File: src/rtl/run_length_encoder_pkg.sv
// Shared definitions for the run-length encoder: FSM encodings and default widths.
// Pairs are packed as {value, count}, value in the MSBs, DATA_W+CNT_W bits wide.
package run_length_encoder_pkg;

  localparam int RLE_DATA_W = 16;
  localparam int RLE_CNT_W  = 4;
  localparam int RLE_DEPTH  = 8;

  typedef enum logic {
    ST_IDLE = 1'b0,
    ST_RUN  = 1'b1
  } rle_state_e;

endpackage

File: src/rtl/run_length_encoder_fifo.sv
// Show-ahead synchronous FIFO holding packed (value, count) pairs.
// Pushes while full are ignored unless a pop happens on the same edge.
module rle_fifo #(
  parameter int WIDTH = 20,
  parameter int DEPTH = 8
) (
  input  logic                       clk,
  input  logic                       rst_n,
  input  logic                       push_i,
  input  logic [WIDTH-1:0]           din_i,
  input  logic                       pop_i,
  output logic [WIDTH-1:0]           dout_o,
  output logic                       full_o,
  output logic                       empty_o,
  output logic [$clog2(DEPTH):0]     level_o
);

  localparam int AW    = $clog2(DEPTH);
  localparam int LVL_W = AW + 1;

  logic [WIDTH-1:0] mem_q [DEPTH];
  logic [AW-1:0]    wr_ptr_q, wr_ptr_d;
  logic [AW-1:0]    rd_ptr_q, rd_ptr_d;
  logic [LVL_W-1:0] level_q, level_d;
  logic             push_ok, pop_ok;

  assign empty_o = (level_q == '0);
  assign full_o  = (level_q == LVL_W'(DEPTH));
  assign pop_ok  = pop_i && !empty_o;
  // When full, the write lands in the slot the simultaneous pop vacates.
  assign push_ok = push_i && (!full_o || pop_ok);

  always_comb begin
    wr_ptr_d = wr_ptr_q;
    rd_ptr_d = rd_ptr_q;
    level_d  = level_q;
    if (push_ok) wr_ptr_d = wr_ptr_q + 1'b1;
    if (pop_ok)  rd_ptr_d = rd_ptr_q + 1'b1;
    case ({push_ok, pop_ok})
      2'b10:   level_d = level_q + 1'b1;
      2'b01:   level_d = level_q - 1'b1;
      default: level_d = level_q;
    endcase
  end

  always_ff @(posedge clk or negedge rst_n) begin
    if (!rst_n) begin
      wr_ptr_q <= '0;
      rd_ptr_q <= '0;
      level_q  <= '0;
    end else begin
      wr_ptr_q <= wr_ptr_d;
      rd_ptr_q <= rd_ptr_d;
      level_q  <= level_d;
    end
  end

  always_ff @(posedge clk) begin
    if (push_ok) mem_q[wr_ptr_q] <= din_i;
  end

  assign dout_o  = empty_o ? '0 : mem_q[rd_ptr_q];
  assign level_o = level_q;

endmodule

File: src/rtl/run_length_encoder.sv
// Run-length encoder: folds equal consecutive samples into (value, count) pairs
// and queues them for a valid/ready consumer; drops and flags pairs when full.
module run_length_encoder
  import run_length_encoder_pkg::*;
#(
  parameter int DATA_W = RLE_DATA_W,
  parameter int CNT_W  = RLE_CNT_W,
  parameter int DEPTH  = RLE_DEPTH
) (
  input  logic                     clk,
  input  logic                     rst_n,
  input  logic                     data_start,
  input  logic [DATA_W-1:0]        data,
  input  logic                     rle_ready,
  output logic                     rle_valid,
  output logic [DATA_W-1:0]        rle_value,
  output logic [CNT_W-1:0]         rle_count,
  output logic                     overflow,
  output logic [$clog2(DEPTH):0]   fifo_level
);

  localparam int PAIR_W = DATA_W + CNT_W;
  localparam logic [CNT_W-1:0] CNT_MAX = '1;

  rle_state_e        state_q, state_d;
  logic [DATA_W-1:0] cur_value_q, cur_value_d;
  logic [CNT_W-1:0]  cur_count_q, cur_count_d;
  logic              overflow_q, overflow_d;

  logic              pair_push;
  logic              fifo_push, fifo_pop;
  logic              fifo_full, fifo_empty;
  logic [PAIR_W-1:0] fifo_dout;

  always_comb begin
    state_d     = state_q;
    cur_value_d = cur_value_q;
    cur_count_d = cur_count_q;
    pair_push   = 1'b0;
    case (state_q)
      ST_IDLE: begin
        if (data_start) begin
          cur_value_d = data;
          cur_count_d = CNT_W'(1);
          state_d     = ST_RUN;
        end
      end
      ST_RUN: begin
        if (!data_start) begin
          pair_push = 1'b1;
          state_d   = ST_IDLE;
        end else if (data != cur_value_q) begin
          pair_push   = 1'b1;
          cur_value_d = data;
          cur_count_d = CNT_W'(1);
        end else if (cur_count_q == CNT_MAX) begin
          // Saturated run: emit a full pair and keep counting the same value.
          pair_push   = 1'b1;
          cur_count_d = CNT_W'(1);
        end else begin
          cur_count_d = cur_count_q + 1'b1;
        end
      end
      default: state_d = ST_IDLE;
    endcase
  end

  assign fifo_pop   = !fifo_empty && rle_ready;
  assign fifo_push  = pair_push && (!fifo_full || fifo_pop);
  assign overflow_d = overflow_q | (pair_push && fifo_full && !fifo_pop);

  always_ff @(posedge clk or negedge rst_n) begin
    if (!rst_n) begin
      state_q     <= ST_IDLE;
      cur_value_q <= '0;
      cur_count_q <= '0;
      overflow_q  <= 1'b0;
    end else begin
      state_q     <= state_d;
      cur_value_q <= cur_value_d;
      cur_count_q <= cur_count_d;
      overflow_q  <= overflow_d;
    end
  end

  rle_fifo #(
    .WIDTH (PAIR_W),
    .DEPTH (DEPTH)
  ) u_fifo (
    .clk     (clk),
    .rst_n   (rst_n),
    .push_i  (fifo_push),
    .din_i   ({cur_value_q, cur_count_q}),
    .pop_i   (fifo_pop),
    .dout_o  (fifo_dout),
    .full_o  (fifo_full),
    .empty_o (fifo_empty),
    .level_o (fifo_level)
  );

  assign rle_valid = !fifo_empty;
  assign rle_value = fifo_dout[PAIR_W-1:CNT_W];
  assign rle_count = fifo_dout[CNT_W-1:0];
  assign overflow  = overflow_q;

endmodule
File: config.mk
export PLATFORM = asap7
export DESIGN_NAME = run_length_encoder
export DESIGN_NICKNAME = d
export VERILOG_FILES = /design/src/rtl/run_length_encoder_pkg.sv /design/src/rtl/run_length_encoder_fifo.sv /design/src/rtl/run_length_encoder.sv
export SDC_FILE = /design/constraint.sdc
export NUM_CORES = 1
export LEC_CHECK = 0
export BUFFER_PORTS_ARGS = -buffer_cell BUFx2_ASAP7_75t_R
export CAP_MARGIN = 20
export CORE_MARGIN = 1.2
export CORE_UTILIZATION = 56
export CORNER = TC
export DETAILED_ROUTE_END_ITERATION = 10
export GPL_ROUTABILITY_DRIVEN = 0
export PLACE_DENSITY = 0.76
export SYNTH_ARGS = -nofsm -noshare
export SYNTH_HDL_FRONTEND = slang
export SYNTH_SLANG_ARGS = --single-unit
export TNS_END_PERCENT = 5
File: constraint.sdc
# times in ps, capacitances in fF
create_clock -name clk -period 890 [get_ports clk]
set_input_delay 178 -clock clk [delete_from_list [all_inputs] [get_ports clk]]
set_output_delay 178 -clock clk [all_outputs]
set_load 1 [all_outputs]
==> results of run 1 <==
==> cell families after synthesis <==
| logic type | Yosys count | synth area share |
|---|---|---|
| AND/OR/NAND/NOR | 354 | 0.2305 |
| buffers and inverters | 191 | 0.08953 |
| adder cells (fa/ha/maj) | 1 | 0.001490 |
| other | 1 | 0.0003194 |
| AO/OA/AOI/OAI | 269 | 0.2200 |
| flip-flops | 192 | 0.4292 |
| XOR/XNOR | 24 | 0.02895 |
==> layer usage <==
layer,up-vias,global-route usage,routed length (um)
M6,0,0,0
M3,435,0.1983,1283
M4,44,0.02257,244
M7,-,0,0
M1,3359,-,-
M2,4833,0.2375,1031
M5,0,0.01952,44
==> cell usage after synthesis, types with 2 or more instances <==
cell,number
BUFx3,23
OR4x1,7
BUFx2,58
XNOR2x2,14
OAI21x1,4
DFFASRHQNx1,32
OA211x2,82
BUFx4f,2
AND3x1,24
INVx1,99
NAND2x1,180
BUFx12f,2
OA21x2,97
NOR2x1,2
BUFx6f,6
XOR2x2,2
OR2x2,2
AND2x2,82
AOI21x1,82
OR5x1,2
AND5x1,5
AND4x1,2
XNOR2x1,8
OR3x1,46
DFFHQNx1,160
==> stage by stage <==
stage,setup WS [ps],util,power [uW],hold slack [ps]
2_1_floorplan,419.0,-,1003,52.07
3_3_place_gp,321.4,0.5757,1077,53.23
3_5_place_dp,317.3,0.5757,1082,53.79
4_1_cts,320.8,0.5977,1274,53.76
5_1_grt,267.2,0.5977,1317,54.72
6_report,240.0,0.5977,1274,53.20
==> final cells by class <==
type	count	share of cell area
multi-input combinational	648	0.4605
inverter	100	0.03068
timing repair buffer	52	0.02803
tie	32	0.009784
clock inverter	12	0.009988
tap	114	0.02324
clock buffer	20	0.02691
sequential	192	0.4109
==> worst reg2reg max path: stages (launching register included) <==
cell	delay, ps
DFFASRHQNx1	103
XNOR2x1	38
OR4x1	41
OR5x1	46
OA31x2	43
NAND2x1	48
OR4x1	133
AOI21x1	33
==> path summary, 6_finish.rpt <==
check | startpoint | to | cells after the start
worst max register to register | cur_value_q[7]$_DFFE_PN0P_ | u_fifo.mem_q[0][6]$_DFFE_PP_ | 7
worst min register to register | u_fifo.mem_q[4][7]$_DFFE_PP_ | u_fifo.mem_q[4][7]$_DFFE_PP_ | 1
max in group asynchronous | rst_n | cur_value_q[3]$_DFFE_PN0P_ | 1
min in group asynchronous | rst_n | overflow$_DFF_PN0_ | 1
worst min-delay path | u_fifo.mem_q[4][7]$_DFFE_PP_ | u_fifo.mem_q[4][7]$_DFFE_PP_ | 1
worst max-delay path | u_fifo.rd_ptr_q[0]$_DFFE_PN0P_ | rle_count[2] | 5
==> sequential cells by signal (all words and copies together) (netlist names) <==
name,cells
u_fifo.mem_q,160
cur_value_q,16
cur_count_q,4
u_fifo.level_o,4
u_fifo.rd_ptr_q,3
u_fifo.wr_ptr_q,3
overflow,1
state_q,1
==> power by group through the flow <==
stage	logic (uW)	clock network [uW]	registers, uW
after detailed placement	546	0	536
after global routing	577	208	532
after floorplan	483	0	520
after CTS	548	199	526
after global placement	542	0	535
final	550	199	526
==> impl_metrics.tcl, run 1 <==
set metrics [dict create \
    slowest_delay_ps 94 \
    htree_levels 4 \
    antenna_cells 0 \
    hold_class "register to register" \
    cp_cell_sequence "BUFx10, OA211x2, OR3x1, AND3x1, BUFx2" \
    drv_cap 0 \
    clk-insertion-delay-late_ps 87 \
    area_growth_pct 4.449 \
    crit_slowest_cell "OA211x2" \
    vias 8671 \
    skew_ps 6.211 \
    drc 0 \
    grt_pass1_wl_um 4047 \
    fmax_mhz 1539 \
    syn-instance-count 1032 \
    intPower_uw 837.8 \
    wl_um 2603 \
    maxSlewViolCount 84 \
    period_share 0.7303 \
    dpl_cell_area_um2 137.8 \
    cts_buffers 17 \
    grt_usage 0.09798 \
    clk_pin_slew_ps 18 \
    grt_overflow_total 0 \
    io_pins 46 \
    place_hpwl_um 1571 \
    clockBufferDepth 2 \
    layout.nets 1064 \
    ys_types 34 \
    synthArstFlopShare 0.1667 \
    violations "slew limit" \
    period_needed_ps 650.0 \
    dp.cells 1138 \
    clkSinkCount 192 \
    status "complete, but fails checks" \
    path_delay_family "compound AO/OA/AOI/OAI gates" \
    p_sw_frac 0.3423 \
    p_leak_uw 0.1170 \
    syn_area_per_cell_um2 0.1327 \
    fillers 1256 \
    via_per_inst 7.411 \
    dieHeight_um 18.04 \
    rsz0062_at_grt "no" \
    layout_commonest_cell "NAND2x1" \
    start_util 0.5722 \
    synthDominantCellAreaShare 0.3406 \
    grt_pass1_vias 7672 \
    ctsHoldBuffers 0 \
    synth_area_um2 137.0 \
    synth_top_cells_by_area "DFFHQNx1 (34%), NAND2x1 (11%), DFFASRHQNx1 (8.9%)" \
    drt_iter0_markers 168 \
    synth-seq-cells 192 \
    startpoint_type "register" \
    crit_type "register to output pin" \
    seqPwrFrac 0.413 \
    synth-seq-area-share 0.4292 \
    worst_slew_pin_slew_ps 386.9 \
    crit_buf_inv 2 \
    num_rows 57 \
    path_max_fanout 163 \
    cts_tree "built" \
    antenna_left 0 \
    dieArea_um2 325.4 \
    p_per_area_mw_per_mm2 8905 \
    end_kind "output pin" \
    switching_power_uw 436.1 \
    cts_resized 0 \
    relSlewSlack -0.2092 \
    cp.arrival_ps 472 \
    seqCellArea_um2 58.79 \
    hold_violations 0 \
    stdcell_area_um2 143.1 \
    ys.flop_type "DFFHQNx1" \
    yosysWarnings 1 \
    pwr-share-comb 0.431 \
    ctsRootBufferMaster "BUFx4" \
    p_clk_frac 0.156 \
    setup_viol 0 \
    cts_setup_buffers 0 \
    yosys.area.top_type "DFFHQNx1" \
    setup_tns_ps 0 \
    port_buffers 45 \
    core_um2 239.3 \
    cp.required_ps 712 \
    layout_common_cells "NAND2x1 (180), DFFHQNx1 (160), INVx1 (99), OA21x2 (97)" \
    r2r_slack_ps 392 \
    wl_per_cell_um 2.225 \
    fin_cells 1170 \
    drive_above_1_share 0.3475 \
    dr.pass1.iters 4 \
    grt_max_degree 164 \
    multi_input_area_um2 65.87 \
    die_w_um 18.04 \
    ir_drop_v 0.003975 \
]
Note: power is estimated with default switching activity, not from simulation.
==> inputs of run 2 (changes only) <==
==> constraint.sdc (replaced) <==
# times in ps, capacitances in fF
create_clock -name clk -period 630 [get_ports clk]
set_input_delay 126 -clock clk [delete_from_list [all_inputs] [get_ports clk]]
set_output_delay 126 -clock clk [all_outputs]
set_load 1 [all_outputs]
==> run 2 against run 1 <==
  * The flow now finishes without violations
  * Largest cell class unchanged
  * Clock power increased by 55%
  * Die area unchanged
  * Clock skew increased by 0.53 ps
  * Core utilization increased by 0.55 points
  * Power increased by 44%
  * Via count increased by 0.48%
  * Largest power group unchanged
  * Cell count increased by 0.68%
  * Sequential power increased by 42%
==> impl_metrics.tcl, run 2 (synthesized netlist as in run 1, its figures left out) <==
set metrics [dict create \
    cp.required_ps 504 \
    period_needed_ps 545.3 \
    startpoint_type "register" \
    drv_cap 0 \
    grt_usage 0.09774 \
    die_w_um 18.04 \
    r2r_end "u_fifo.mem_q[4][6]$_DFFE_PP_" \
    dr.pass1.iters 4 \
    cp_cell_sequence "INVx1, OA211x2, OR3x1, AND3x1, BUFx2" \
    grt_pass1_vias 7817 \
    port_buffers 45 \
    place_hpwl_um 1636 \
    area_growth_pct 5.418 \
    via_per_inst 7.396 \
    layout_commonest_cell "NAND2x1" \
    antenna_cells 0 \
    cp.arrival_ps 419 \
    clkSinkCount 192 \
    cts_setup_buffers 0 \
    clk_pin_slew_ps 18 \
    io_pins 46 \
    drc 0 \
    core_um2 239.3 \
    cts_resized 0 \
    path_depth 5 \
    cts_tree "built" \
    num_rows 57 \
    r2r_slack_ps 158 \
    period_share 0.8656 \
    end_kind "output pin" \
    setup_tns_ps 0 \
    cts_buffers 17 \
    p_per_area_mw_per_mm2 12680 \
    largest_reg_flops 160 \
    p_leak_uw 0.1199 \
    maxSlewViolCount 0 \
    crit_buf_inv 2 \
    ff2ff_path_depth 8 \
    layout_common_cells "NAND2x1 (180), DFFHQNx1 (160), INVx1 (99), OA21x2 (97)" \
    worstHoldStart "data_start" \
    hold_violations 0 \
    ctsRootBufferMaster "BUFx4" \
    wl_um 2597 \
    dieArea_um2 325.4 \
    skew_ps 6.743 \
    path_max_fanout 40 \
    start_util 0.5722 \
    rsz0062_at_grt "no" \
    grt_overflow_total 0 \
    dieHeight_um 18.04 \
    fmax_mhz 1834 \
    crit_slowest_cell "INVx1" \
    hold_class "input pin to register" \
    setup_viol 0 \
    startpoint "u_fifo.rd_ptr_q[1]$_DFFE_PN0P_" \
    drt_iter0_markers 163 \
    vias 8713 \
    layout.nets 1073 \
    clk-insertion-delay-late_ps 86 \
    clockBufferDepth 2 \
    antenna_left 0 \
    critPathCapture "rle_value[7]" \
    grt_pass1_wl_um 4053 \
    status "finished clean" \
    slowest_delay_ps 100 \
    top_register "u_fifo.mem_q" \
    htree_levels 4 \
    r2r-start "cur_value_q[9]$_DFFE_PN0P_" \
    wl_per_cell_um 2.205 \
    fillers 1216 \
    drive_above_1_share 0.3524 \
    crit_type "register to output pin" \
    worst_slew_pin_slew_ps 270.3 \
    ctsHoldBuffers 0 \
    path_delay_family "buffers and inverters" \
    finalPower_uw 1832 \
    grt_max_degree 54 \
    top_regs "u_fifo.mem_q: 160 flops, cur_value_q: 16 flops" \
    relSlewSlack 0.1553 \
    ir_drop_v 0.004631 \
]
## run 2: cell type report
cell class	count	area, um^2	share of cell area
multi-input cells	648	65.87	0.4562
inverters	100	4.389	0.03039
well taps	114	3.324	0.02302
repair buffers	61	4.913	0.03403
clock buffers	23	4.928	0.03413
tie cells	32	1.400	0.009694
clock inverters	8	0.7727	0.005352
flip-flops and latches	192	58.79	0.4071
## run 2: per-stage QoR
stage	utilization	hold WS, ps	cells	setup slack (ps)	area (um^2)
2_1_floorplan	-	52.07	1063	211.0	138.3
3_3_place_gp	0.5794	53.07	1147	142.2	138.7
3_5_place_dp	0.5794	53.80	1147	137.1	138.7
4_1_cts	0.6033	48.38	1178	82.00	144.4
5_1_grt	0.6033	45.36	1178	67.39	144.4
6_report	0.6033	50.98	1178	84.70	144.4
## run 2: worst min path at each step
| stage | endpoint | slack, ps | cells after the start |
|---|---|---|---|
| after CTS | state_q$_DFF_PN0_ | 48 | 1 |
| after global routing | state_q$_DFF_PN0_ | 45 | 1 |
| after global placement | u_fifo.mem_q[6][12]$_DFFE_PP_ | 53 | 1 |
| final | state_q$_DFF_PN0_ | 51 | 1 |
| after detailed placement | u_fifo.mem_q[6][18]$_DFFE_PP_ | 54 | 1 |
| after floorplan | u_fifo.mem_q[0][6]$_DFFE_PP_ | 52 | 1 |
## run 2: routing by layer
| layer | track usage | wire (um) | up-vias |
|---|---|---|---|
| M5 | 0.02238 | 54 | 0 |
| M1 | - | - | 3375 |
| M4 | 0.02594 | 267 | 52 |
| M7 | 0 | 0 | - |
| M3 | 0.2002 | 1284 | 476 |
| M6 | 0 | 0 | 0 |
| M2 | 0.2283 | 991 | 4810 |
## run 2: power breakdown
group          switching, uW  total, uW  internal, uW
combinational            365        774           410
sequential               110        749           639
clock                    138        309           171
total                    612       1830          1220
==> inputs of run 3 (changes only) <==
--- a/config.mk
+++ b/config.mk
@@ -8,12 +8,11 @@
 export BUFFER_PORTS_ARGS = -buffer_cell BUFx2_ASAP7_75t_R
 export CAP_MARGIN = 20
 export CORE_MARGIN = 1.2
-export CORE_UTILIZATION = 56
+export CORE_UTILIZATION = 45
 export CORNER = TC
 export DETAILED_ROUTE_END_ITERATION = 10
 export GPL_ROUTABILITY_DRIVEN = 0
-export PLACE_DENSITY = 0.76
 export SYNTH_ARGS = -nofsm -noshare
 export SYNTH_HDL_FRONTEND = slang
 export SYNTH_SLANG_ARGS = --single-unit
-export TNS_END_PERCENT = 5
+export TNS_END_PERCENT = 20
==> run 3 against run 2 <==
  * Worst hold slack got worse by 6.1 ps
  * Global-route usage fell by 0.89 points
  * Combinational power about the same
  * Count of clock-buffer cells in the layout decreased by 1
  * Register-to-register slack got worse by 16 ps
  * First-iteration DRC count grew 20%
  * Sequential power decreased by 0.7%
  * Largest cell class unchanged
  * Largest power group unchanged
==> impl_metrics.tcl, run 3 (synthesized netlist as in run 1, its figures left out) <==
set metrics [dict create \
    drt_iter0_markers 196 \
    grt_pass1_wl_um 4290 \
    largest_reg_flops 160 \
    crit_type "register to output pin" \
    layout_common_cells "NAND2x1 (180), DFFHQNx1 (160), INVx1 (99), OA21x2 (97)" \
    multi_input_area_um2 65.87 \
    clk-insertion-delay-late_ps 89 \
    wl_per_cell_um 2.351 \
    die_w_um 19.85 \
    seqCellArea_um2 58.79 \
    cts_tree "built" \
    grt_overflow_total 0 \
    grt_max_degree 59 \
    start_util 0.4558 \
    startpoint_type "register" \
    grt_usage 0.08888 \
    cp.arrival_ps 389 \
    core_um2 300.5 \
    num_rows 64 \
    wl_um 2810 \
    clkSinkCount 192 \
    relSlewSlack 0.3236 \
    port_buffers 45 \
    hold_class "input pin to register" \
    p_per_area_mw_per_mm2 12610 \
    finalWorstSetupSlack_ps 114.7 \
    vias 8613 \
    fillers 1567 \
    ir_drop_v 0.003198 \
    maxSlewViolCount 0 \
    ctsRootBufferMaster "BUFx4" \
    fmax_mhz 1941 \
    grt_pass1_vias 7790 \
    cts_buffers 17 \
    antenna_left 0 \
    cp.required_ps 504 \
    setup_tns_ps 0 \
    rsz0062_at_grt "no" \
    hold_violations 0 \
    area_growth_pct 7.153 \
    place_hpwl_um 1766 \
    layout.nets 1075 \
    top_register "u_fifo.mem_q" \
    path_max_fanout 21 \
    period_share 0.8179 \
    clk_pin_slew_ps 23 \
    skew_ps 7.990 \
    worst_slew_pin_slew_ps 216.4 \
    io_pins 46 \
    layout_commonest_cell "NAND2x1" \
    via_per_inst 7.208 \
    cts_setup_buffers 0 \
    cts_resized 0 \
    dieArea_um2 393.9 \
    p_leak_uw 0.1207 \
    dr.pass1.iters 4 \
    top_regs "u_fifo.mem_q: 160 flops, cur_value_q: 16 flops" \
    htree_levels 4 \
    clockBufferDepth 2 \
    fin_util 0.4885 \
    drive_above_1_share 0.3543 \
    pre_cts_slack_ps 120.7 \
    drv_cap 0 \
    setup_viol 0 \
    dieHeight_um 19.85 \
    end_kind "output pin" \
    ctsHoldBuffers 0 \
    drc 0 \
    status "finished clean" \
    r2r_slack_ps 142 \
    antenna_cells 0 \
    period_needed_ps 515.3 \
]
[run 3: worst paths after layout]
kind / start / endpoint / cells past startpoint
max in group asynchronous: rst_n / u_fifo.rd_ptr_q[2]$_DFFE_PN0P_ / 1
worst max register to register: cur_value_q[10]$_DFFE_PN0P_ / u_fifo.mem_q[7][6]$_DFFE_PP_ / 8
min in group asynchronous: rst_n / cur_value_q[8]$_DFFE_PN0P_ / 1
worst max-delay path: u_fifo.rd_ptr_q[2]$_DFFE_PN0P_ / rle_value[1] / 5
worst min-delay path: data_start / state_q$_DFF_PN0_ / 1
worst min register to register: u_fifo.mem_q[2][9]$_DFFE_PP_ / u_fifo.mem_q[2][9]$_DFFE_PP_ / 1
[run 3: metal layers]
layer	GRT usage	wire length, um	up-vias
M7	0	0	-
M6	0	0	0
M5	0.01374	34	0
M4	0.02496	189	43
M3	0.1735	1342	327
M2	0.2201	1243	4864
M1	-	-	3379
[run 3: metrics by stage]
stage | cell area (um^2) | hold slack, ps | power, uW | instances
final | 146.8 | 44.88 | 1850 | 1195
after CTS | 146.8 | 45.50 | 1861 | 1195
after detailed placement | 139.2 | 53.72 | 1539 | 1163
after global placement | 139.2 | 53.21 | 1534 | 1163
after floorplan | 138.3 | 52.07 | 1418 | 1063
after global routing | 146.8 | 41.28 | 1918 | 1195
[run 3: area by class of cell]
cell class | count | share of cell area
inverters | 100 | 0.02990
repair buffers | 63 | 0.03427
multi-input cells | 648 | 0.4488
well taps | 128 | 0.02543
tie cells | 32 | 0.009537
clock buffers | 22 | 0.03378
clock inverters | 10 | 0.01768
flip-flops and latches | 192 | 0.4006
[run 3: power by group]
part           switching, uW  internal [uW]
combinational            369            407
sequential               106            638
clock                    152            178
total                    627           1220
[run 3: critical path: stages (launching register included)]
cell         delay (ps)
DFFASRHQNx1          55
BUFx3                41
INVx1                97
OR3x1                59
AND3x1               24
BUFx2                23
